<file path="src/rtl/mcs4_phase_gen.sv">
// MCS-4 two-phase clock, machine-cycle tracker, sync and power-on clear; MCS4_STEP_EN adds single-cycle stepping.
// All outputs registered (one sysclk from tick); no backpressure, clk_en/step act only at the X3 boundary or in HALT.
module mcs4_phase_gen #(
    parameter int SYSCLK_TCY = 50,
    parameter int TCY_NS     = 1350,
    parameter int PW_NS      = 400,
    parameter int GAP12_NS   = 400,
    parameter int POC_CYCLES = 4
) (
    input  logic       sysclk,
    input  logic       reset,
    input  logic       clk_en,
`ifdef MCS4_STEP_EN
    input  logic       step,
`endif
    output logic       clk1,
    output logic       clk2,
    output logic       phase_strobe,
    output logic [2:0] cyc_phase,
    output logic       sync_ref,
    output logic       poc_out
);

    localparam int TCY = (TCY_NS + SYSCLK_TCY - 1) / SYSCLK_TCY;
    localparam int PW  = (PW_NS + SYSCLK_TCY - 1) / SYSCLK_TCY;
    localparam int G   = (GAP12_NS + SYSCLK_TCY - 1) / SYSCLK_TCY;
    localparam int TW  = (TCY > 1) ? $clog2(TCY) : 1;
    localparam int CW  = (POC_CYCLES > 0) ? $clog2(POC_CYCLES + 1) : 1;

    localparam logic [TW-1:0] TICK_LAST = TW'(TCY - 1);
    localparam logic [TW-1:0] C1_OFF    = TW'(PW);
    localparam logic [TW-1:0] C2_ON     = TW'(PW + G);
    localparam logic [TW-1:0] C2_OFF    = TW'(2 * PW + G);
    localparam logic [CW-1:0] POC_LAST  = CW'(POC_CYCLES);

    if (TCY < 2 * PW + G + 1) begin : g_bad_timing
        $error("mcs4_phase_gen: TCY must be at least 2*PW + G + 1 ticks");
    end

    typedef enum logic {ST_HALT, ST_RUN} state_t;

    state_t        state_q, state_d;
    logic [TW-1:0] tick_q, tick_d;
    logic [2:0]    phase_q, phase_d;
    logic [CW-1:0] poc_cnt_q, poc_cnt_d;
    logic          poc_q, poc_d;
    logic          clk1_q, clk1_d;
    logic          clk2_q, clk2_d;
    logic          strobe_q, strobe_d;
    logic          sync_q, sync_d;

    logic boundary;
    logic step_go;
    logic go;
    logic run_d;

    always_comb begin
        state_d   = state_q;
        tick_d    = tick_q;
        phase_d   = phase_q;
        poc_cnt_d = poc_cnt_q;
        poc_d     = poc_q;
        step_go   = 1'b0;
`ifdef MCS4_STEP_EN
        step_go   = step && (state_q == ST_HALT);
`endif
        go        = clk_en || step_go;
        // HALT parks the counters on the X3 last tick, so it shares the boundary decision.
        boundary  = (tick_q == TICK_LAST) && (phase_q == 3'd7);

        if (boundary) begin
            if (go) begin
                state_d = ST_RUN;
                tick_d  = '0;
                phase_d = 3'd0;
                if (state_q == ST_RUN && poc_q) begin
                    poc_cnt_d = poc_cnt_q + CW'(1);
                end
            end else begin
                state_d = ST_HALT;
            end
        end else if (state_q == ST_RUN) begin
            if (tick_q == TICK_LAST) begin
                tick_d  = '0;
                phase_d = phase_q + 3'd1;
            end else begin
                tick_d  = tick_q + TW'(1);
            end
        end

        if (POC_CYCLES == 0 || poc_cnt_d == POC_LAST) begin
            poc_d = 1'b0;
        end

        run_d    = (state_d == ST_RUN);
        clk1_d   = run_d && (tick_d < C1_OFF);
        clk2_d   = run_d && (tick_d >= C2_ON) && (tick_d < C2_OFF);
        strobe_d = run_d && (tick_d == '0);
        sync_d   = run_d && (phase_d == 3'd7);
    end

    always_ff @(posedge sysclk) begin
        if (reset) begin
            state_q   <= ST_HALT;
            tick_q    <= TICK_LAST;
            phase_q   <= 3'd7;
            poc_cnt_q <= '0;
            poc_q     <= 1'b1;
            clk1_q    <= 1'b0;
            clk2_q    <= 1'b0;
            strobe_q  <= 1'b0;
            sync_q    <= 1'b0;
        end else begin
            state_q   <= state_d;
            tick_q    <= tick_d;
            phase_q   <= phase_d;
            poc_cnt_q <= poc_cnt_d;
            poc_q     <= poc_d;
            clk1_q    <= clk1_d;
            clk2_q    <= clk2_d;
            strobe_q  <= strobe_d;
            sync_q    <= sync_d;
        end
    end

    assign clk1         = clk1_q;
    assign clk2         = clk2_q;
    assign phase_strobe = strobe_q;
    assign cyc_phase    = phase_q;
    assign sync_ref     = sync_q;
    assign poc_out      = poc_q;

endmodule

</file>
<file path="config.mk">
export PLATFORM = asap7
export DESIGN_NAME = mcs4_phase_gen
export DESIGN_NICKNAME = d
export VERILOG_FILES = /design/src/rtl/mcs4_phase_gen.sv
export SDC_FILE = /design/constraint.sdc
export NUM_CORES = 1
export LEC_CHECK = 0
export ABC_AREA = 0
export BUFFER_PORTS_ARGS = -buffer_cell BUFx2_ASAP7_75t_R
export CAP_MARGIN = 5
export CORE_MARGIN = 1
export CORE_UTILIZATION = 40
export CORNER = TC
export CTS_CLUSTER_SIZE = 10
export DETAILED_ROUTE_END_ITERATION = 8
export GPL_TIMING_DRIVEN = 0
export PLACE_DENSITY = 0.61
export SYNTH_ARGS = -nofsm -noshare
export SYNTH_HDL_FRONTEND = slang
export SYNTH_SLANG_ARGS = --single-unit
</file>
<file path="constraint.sdc">
# times in ps, capacitances in fF
create_clock -name sysclk -period 310 [get_ports sysclk]
set_clock_uncertainty 15 [all_clocks]
set_input_delay 46.5 -clock sysclk [delete_from_list [all_inputs] [get_ports sysclk]]
set_output_delay 46.5 -clock sysclk [all_outputs]
set_load 0.5 [all_outputs]
</file>
==> metrics.txt, run 1 <==
status finished, final reports clean; post-synthesis sequential area ratio 35.0%; crit path cell chain BUFx3, INVx1, AND3x1, AND5x1, OA21x2; CTS Hold Bufs 0; die footprint 63.2 um^2; number of diodes 0; slew margin rel. 79.9%; top cells by area, synth DFFHQNx1 (35%), OR3x1 (7.4%), AO21x1 (6.2%), INVx1 (4.6%), AND3x1 (4.3%); commonest non-fill, non-tap cell in the layout DFFHQNx1; Routed Wire Length 234 um; LEAKAGE 0.0137 uW; setup TNS 0 ps; Max VDD drop 10.3 mV; Die Span Y 7.95 um; share of layout cells above drive strength 1 30.1%; die width 7.95 um; final instance area 16.5 um^2; largest net degree at the start of global routing 11; most used flip-flop cell after synthesis DFFHQNx1; final setup violation count 0; Synth Warn # 1; Slew Limit Fails 0; via/cell ratio 6.17; global-route wire length before repair 402 um; post-DP HPWL 176 um; CP bufs+invs 2; worst endpoint required time 329 ps; Peak Freq 3710 MHz; main combinational cell family by area after synthesis simple AND/OR/NAND/NOR gates; drt drc 0; wire per inst 1.42 um; Cells after Synth 110; clk root buf BUFx2; WP data arrival 289 ps; total core area 33.4 um^2; crit-path leading delay family simple AND/OR/NAND/NOR gates; pre-CTS setup slack 42.5 ps; synthesized flop and latch total 17; RSZ-0062 raised after global routing no; crit path kind flip-flop to flip-flop; htree depth 1; count of cell types in the netlist 32; share of flip-flops with an asynchronous set or reset 0%; Total Power 338 uW; CTS clk-pin slew, worst paths 31 ps; Post CTS Setup Buffer Count 0; Synth Area per Inst 0.129 um^2; GRT overflow 0; Post-Syn Area 14.2 um^2; post-synthesis simple-gate area fraction 31.9%; Max clock buf depth 2; PortBufs 9; Crit-path slowest cell DFFHQNx1; crit start category flip-flop; max incr delay on CP 58 ps; GRT Total Usage 5.05%; CTS tree done; Min Clock Period, post-route 270 ps; count of clock tree sinks 17; Worst Path Max Fanout 10; Hold Fails Final Rpt 0; worst min-delay path category input port to flip-flop; max-cap viol count 0; synthesized net count 113; Crit. End Element flip-flop; antenna viol nets, final 0; Compound-Gate Fraction of Synth Area 21.1%; number of global-route vias before repair 967; vias post-DR 1018; Resize count post-CTS 0; fin worst setup slack 40.2 ps; RD Place Congestion 0.473; Synth top area share 35.0%; Top Ports 11; cell taking the most area after synthesis DFFHQNx1; Layout area overhead 16.3%; Cell Pwr Density 20600 nW/um^2; first drt pass iteration count 2; area share of xor/xnor cells in the synthesized design 4.53%; initial core utilization 42.4%; fin nets 127; fin crit share 87.0%; worst slew pin tran 64.4 ps; Cell Area, Placed 16.0 um^2; post-synthesis adder-cell area fraction 0%; CTS Buf Count 3; commonest cells after routing, fill and taps aside DFFHQNx1 (17), INVx1 (15), BUFx2 (13); DR iter-0 viols 26; num rows 21; Skew-Pair Late Insertion Delay 45 ps
[routing by layer]
layer / track usage [%] / wire length [um] / vias up
M6: 0 / 0 / 0
M1: - / - / 413
M7: 0 / 0 / -
M4: 1.84 / 17 / 6
M3: 9.82 / 111 / 38
M5: 1.63 / 5 / 0
M2: 11.4 / 100 / 561
[sequential cells by signal, summed over array words and instances (netlist names)]
register / count
clk2: 1
phase_strobe: 1
tick_q: 5
cyc_phase: 3
poc_out: 1
sync_ref: 1
poc_cnt_q: 3
clk1: 1
state_q: 1
[Yosys cell counts, drive strengths merged (3+ instances only)]
| master | count |
|---|---|
| AND2 | 3 |
| NOR2 | 3 |
| INV | 15 |
| DFFHQN | 17 |
| OR3 | 13 |
| AND3 | 7 |
| BUF | 4 |
| NAND2 | 8 |
| NOR3 | 3 |
| AO21 | 10 |
| XOR2 | 3 |
| OA21 | 3 |
[power breakdown]
group	internal, uW	total (uW)	switching, uW	leakage (uW)
Sequential	93.0	108	15.2	0.00373
Clock	23.5	44.5	21.0	0.000512
Combinational	84.7	186	101	0.00950
[cell type report]
class / instances / area (um^2)
inverters: 15 / 0.656
fillers: 175 / 16.9
flip-flops and latches: 17 / 4.96
well taps: 42 / 1.22
clock buffers: 4 / 0.423
plain buffers: 4 / 0.394
multi-input cells: 74 / 8.15
repair buffers: 9 / 0.656
[final timing paths]
check | start | slack [ps] | cells past startpoint | end
hold reg to reg | poc_cnt_q[1] | 65 | 3 | poc_cnt_q[1]
setup reg to reg | state_q | 40 | 5 | poc_cnt_q[2]
hold / removal | reset | 6 | 2 | state_q
setup / recovery | state_q | 40 | 5 | poc_cnt_q[2]
[cells by family after synthesis]
group	after synthesis
buffers and inverters	19
DFF	17
and+or+nand+nor	46
AOI/OAI and AO/OA	24
xor gates and xnor gates	4
[through the flow]
step	hold slack [ps]	utilization (%)	std cells
floorplan	53.5	-	110
global placement	59.2	48.1	161
detailed placement	58.7	48.1	161
CTS	5.12	49.3	165
global route	5.07	49.3	165
finish	5.81	49.3	165
[worst register-to-register path, delay by kind of cell (launching register included)]
kind | cells | stage delay (ps)
and+or+nand+nor | 2 | 92
buffers and inverters | 2 | 71
DFF | 1 | 58
AOI/OAI and AO/OA | 1 | 23
No activity file was read; power rests on OpenSTA's default activity.
==> run 2, diff against run 1 <==
CORE_UTILIZATION = 44   (was 40)
CTS_CLUSTER_DIAMETER = 8   (was not set)
PLACE_DENSITY = 0.65   (was 0.61)
==> run 2 against run 1 <==
  * First-iteration DRC count down 42%
  * Final cell count down 1.2%
  * Maximum frequency up 1.4%
  * Sequential power about the same
  * Combinational power about the same
  * Setup slack better by 3.7 ps
  * Wire length down 1.3%
  * Clock-buffer cell count unchanged
  * Highest routed layer unchanged
==> metrics.txt, run 2 (synthesis gave the netlist of run 1 again) <==
drt drc 0; Cell Pwr Density 20600 nW/um^2; max-cap viol count 0; post-DP HPWL 173 um; num rows 20; DR iter-0 viols 15; initial core utilization 46.7%; Routed Wire Length 231 um; final setup violation count 0; GRT Total Usage 5.11%; reg-to-reg slack, setup 44 ps; total core area 30.3 um^2; CTS clk-pin slew, worst paths 29 ps; die footprint 58.9 um^2; Worst Path Max Fanout 10; FF-to-FF End poc_cnt_q[2]; count of clock tree sinks 17; min-delay src reset; CTS Buf Count 3; Total Power 338 uW; Crit. End Element flip-flop; RD Place Congestion 0.473; CTS Hold Bufs 0; worst endpoint required time 330 ps; fin util 54.1%; number of global-route vias before repair 947; RR Startpoint state_q; Layout area overhead 15.9%; antenna viol nets, final 0; PortBufs 9; clk root buf BUFx2; R2R depth 5; WL M3 114 um; crit path kind flip-flop to flip-flop; RSZ-0062 raised after global routing no; wire length on M2 98 um; worst min-delay path category input port to flip-flop; largest register by flop count tick_q; Post CTS Setup Buffer Count 0; Post-Layout Cell Count 163; fin nets 127; number of diodes 0; LEAKAGE 0.0137 uW; share of layout cells above drive strength 1 30.1%; status finished, final reports clean; WHS 7.51 ps; htree depth 1; Top Ports 11; fin crit share 85.8%; Slew Limit Fails 0; largest net degree at the start of global routing 11; Die Span Y 7.67 um; commonest non-fill, non-tap cell in the layout DFFHQNx1; FILL cells 164; worst min-delay path endpoint state_q; wire per inst 1.42 um; crit start category flip-flop; M4 routed WL 16 um; Max clock buf depth 2; die width 7.67 um; WHS Path Cells 2; Min Clock Period, post-route 266 ps; Skew-Pair Late Insertion Delay 45 ps; via/cell ratio 6.10; Peak Freq 3760 MHz; CTS tree done; WP data arrival 286 ps; Multi-input gate area 8.15 um^2; Reg area 4.96 um^2; first drt pass iteration count 2; Placed Instances 159; vias post-DR 995; commonest cells after routing, fill and taps aside DFFHQNx1 (17), INVx1 (15), BUFx2 (13); Hold Fails Final Rpt 0; global-route wire length before repair 397 um; setup TNS 0 ps; Resize count post-CTS 0; worst slew pin tran 63.7 ps; Max VDD drop 10.6 mV; slew margin rel. 80.1%; max reg flops 5; GRT overflow 0
[run 2: stage by stage]
step	worst slack, ps	cell area, um^2
global placement	44.0	16.0
detailed placement	42.5	16.0
finish	44.0	16.4
global route	35.9	16.4
floorplan	58.9	14.2
CTS	43.0	16.4
[run 2: how the worst max path moves through the flow]
stage          startpoint            to  slack, ps  depth (start not counted)
2_1_floorplan   tick_q[1]          clk2         59                          5
3_3_place_gp      state_q  poc_cnt_q[2]         44                          5
3_5_place_dp      state_q  poc_cnt_q[2]         42                          5
4_1_cts           state_q  poc_cnt_q[2]         43                          5
5_1_grt           state_q  poc_cnt_q[2]         36                          5
6_report          state_q  poc_cnt_q[2]         44                          5
[run 2: per-layer routing]
layer	part of all wire, %	GRT usage (%)	vias to the layer above
M1	-	-	413
M2	42	11.8	542
M3	49	9.86	35
M4	6.9	1.77	5
M5	0.43	1.52	0
M6	0	0	0
M7	0	0	-
[run 2: power breakdown]
part	total, uW	switching (uW)	internal [uW]
registers	108	15.3	93.0
clock network	44.4	20.9	23.5
logic	185	101	84.7
total	338	137	201
[run 2: worst max-delay path, stage by stage, from the launching register on]
cell and delay, ps:
DFFHQNx1 57, BUFx3 32, INVx1 37, AND3x1 46
AND5x1 45, OA21x2 23
[run 2: area by class of cell]
class                      instances  share of cell area, %
tap                               40                   7.11
buffer                             4                   2.40
inverter                          15                   4.00
multi-input combinational         74                   49.7
sequential                        17                   30.2
timing repair buffer               9                   4.00
clock buffer                       4                   2.58
==> run 3, diff against run 2 <==
CORE_UTILIZATION = 57   (was 44)
PLACE_DENSITY = 0.8   (was 0.65)
==> run 3 against run 2 <==
  * Power grew 6.1%
  * Sequential power about the same
  * Register-to-register slack got worse by 2 ps
  * Critical path depth is the same
  * Combinational power about the same
  * Clock power increased by 45%
  * Flip-flop and latch count did not move
  * Non-clock buffer count did not move
  * Die area is 17% lower
  * Setup slack worse by 1.8 ps
  * Critical path type unchanged
  * Critical endpoint unchanged
  * Maximum frequency shrank 0.68%
  * Highest routed layer unchanged
==> metrics.txt, run 3 (synthesis gave the netlist of run 1 again) <==
WP data arrival 289 ps; CTS tree done; wire per inst 1.43 um; Die Span Y 6.98 um; num rows 18; first drt pass iteration count 2; RD Place Congestion 0.507; fin worst setup slack 42.2 ps; worst min-delay path category input port to flip-flop; Max clock buf depth 2; vias post-DR 1011; Max VDD drop 9.41 mV; clk root buf BUFx2; Post CTS Setup Buffer Count 0; Hold Fails Final Rpt 0; Crit. End Element flip-flop; final setup violation count 0; commonest non-fill, non-tap cell in the layout DFFHQNx1; max-cap viol count 0; crit start category flip-flop; PortBufs 9; Slew Limit Fails 0; worst slew pin tran 64.9 ps; FILL cells 139; CTS clk-pin slew, worst paths 32 ps; status finished, final reports clean; post-DP HPWL 170 um; max reg flops 5; LEAKAGE 0.0142 uW; DR iter-0 viols 47; CTS Hold Bufs 0; die width 6.98 um; CTS Buf Count 3; via/cell ratio 6.36; GRT overflow 0; setup TNS 0 ps; M4 routed WL 15 um; crit path kind flip-flop to flip-flop; fin crit share 86.4%; wire length on M2 94 um; htree depth 1; Cell Pwr Density 21700 nW/um^2; Resize count post-CTS 0; number of global-route vias before repair 952; Peak Freq 3730 MHz; Post-Layout Cell Count 159; RSZ-0062 raised after global routing no; GRT Total Usage 6.08%; slew margin rel. 79.7%; number of diodes 0; largest register by flop count tick_q; Placed Instances 155; share of layout cells above drive strength 1 30.1%; total core area 23.9 um^2; worst endpoint required time 331 ps; Routed Wire Length 228 um; initial core utilization 59.3%; count of clock tree sinks 17; Layout area overhead 16.7%; largest net degree at the start of global routing 12; Min Clock Period, post-route 268 ps; Skew-Pair Late Insertion Delay 47 ps; Worst Path Max Fanout 10; WL M3 111 um; drt drc 0; pre-CTS setup slack 43.5 ps; commonest cells after routing, fill and taps aside DFFHQNx1 (17), INVx1 (15), BUFx2 (13); Top Ports 11; fin nets 127; global-route wire length before repair 391 um; antenna viol nets, final 0; die footprint 48.8 um^2
[run 3: changes by cell type in the layout (fill, tap and decap cells not counted)]
cell / change
BUFx10: -1
BUFx24: +1
[run 3: cell type report]
class                   instances  area, um^2  share of cell area, %
multi-input cells              74        8.15                   49.3
flip-flops and latches         17        4.96                   30.0
well taps                      36        1.05                   6.35
clock buffers                   4       0.656                   3.97
repair buffers                  9       0.656                   3.97
inverters                      15       0.656                   3.97
plain buffers                   4       0.394                   2.38
[run 3: stage by stage]
step                cell area (um^2)  hold WS (ps)  util [%]  total power, uW
detailed placement              15.9          58.7      66.4              296
CTS                             16.5          4.99      69.2              359
finish                          16.5          4.68      69.2              359
floorplan                       14.2          53.5         -              272
global route                    16.5          5.00      69.2              370
global placement                15.9          58.6      66.4              294
[run 3: metal layers]
layer  vias to the layer above  share of wire, %  track usage [%]
M4                           9               6.6             1.70
M6                           0                 0                0
M7                           -                 0                0
M1                         413                 -                -
M5                           0               2.6             2.17
M3                          45                49             11.9
M2                         544                41             13.9
[run 3: where the power goes]
group	switching, uW	internal, uW	leakage, uW	total [uW]
Sequential	15.3	93.0	0.00373	108
Combinational	101	84.7	0.00950	186
Clock	22.7	41.9	0.000921	64.6
[run 3: final timing paths]
| check | start | to | slack, ps | depth (start not counted) |
|---|---|---|---|---|
| worst max-delay path | state_q | poc_cnt_q[2] | 42 | 5 |
| worst min-delay path | reset | state_q | 5 | 2 |
| worst max register to register | state_q | poc_cnt_q[2] | 42 | 5 |
| worst min register to register | poc_cnt_q[1] | poc_cnt_q[1] | 65 | 3 |
[run 3: critical path, cell delays in order, from the launching register on]
cell      delay (ps)
DFFHQNx1          58
BUFx3             32
INVx1             38
AND3x1            46
AND5x1            44
OA21x2            23
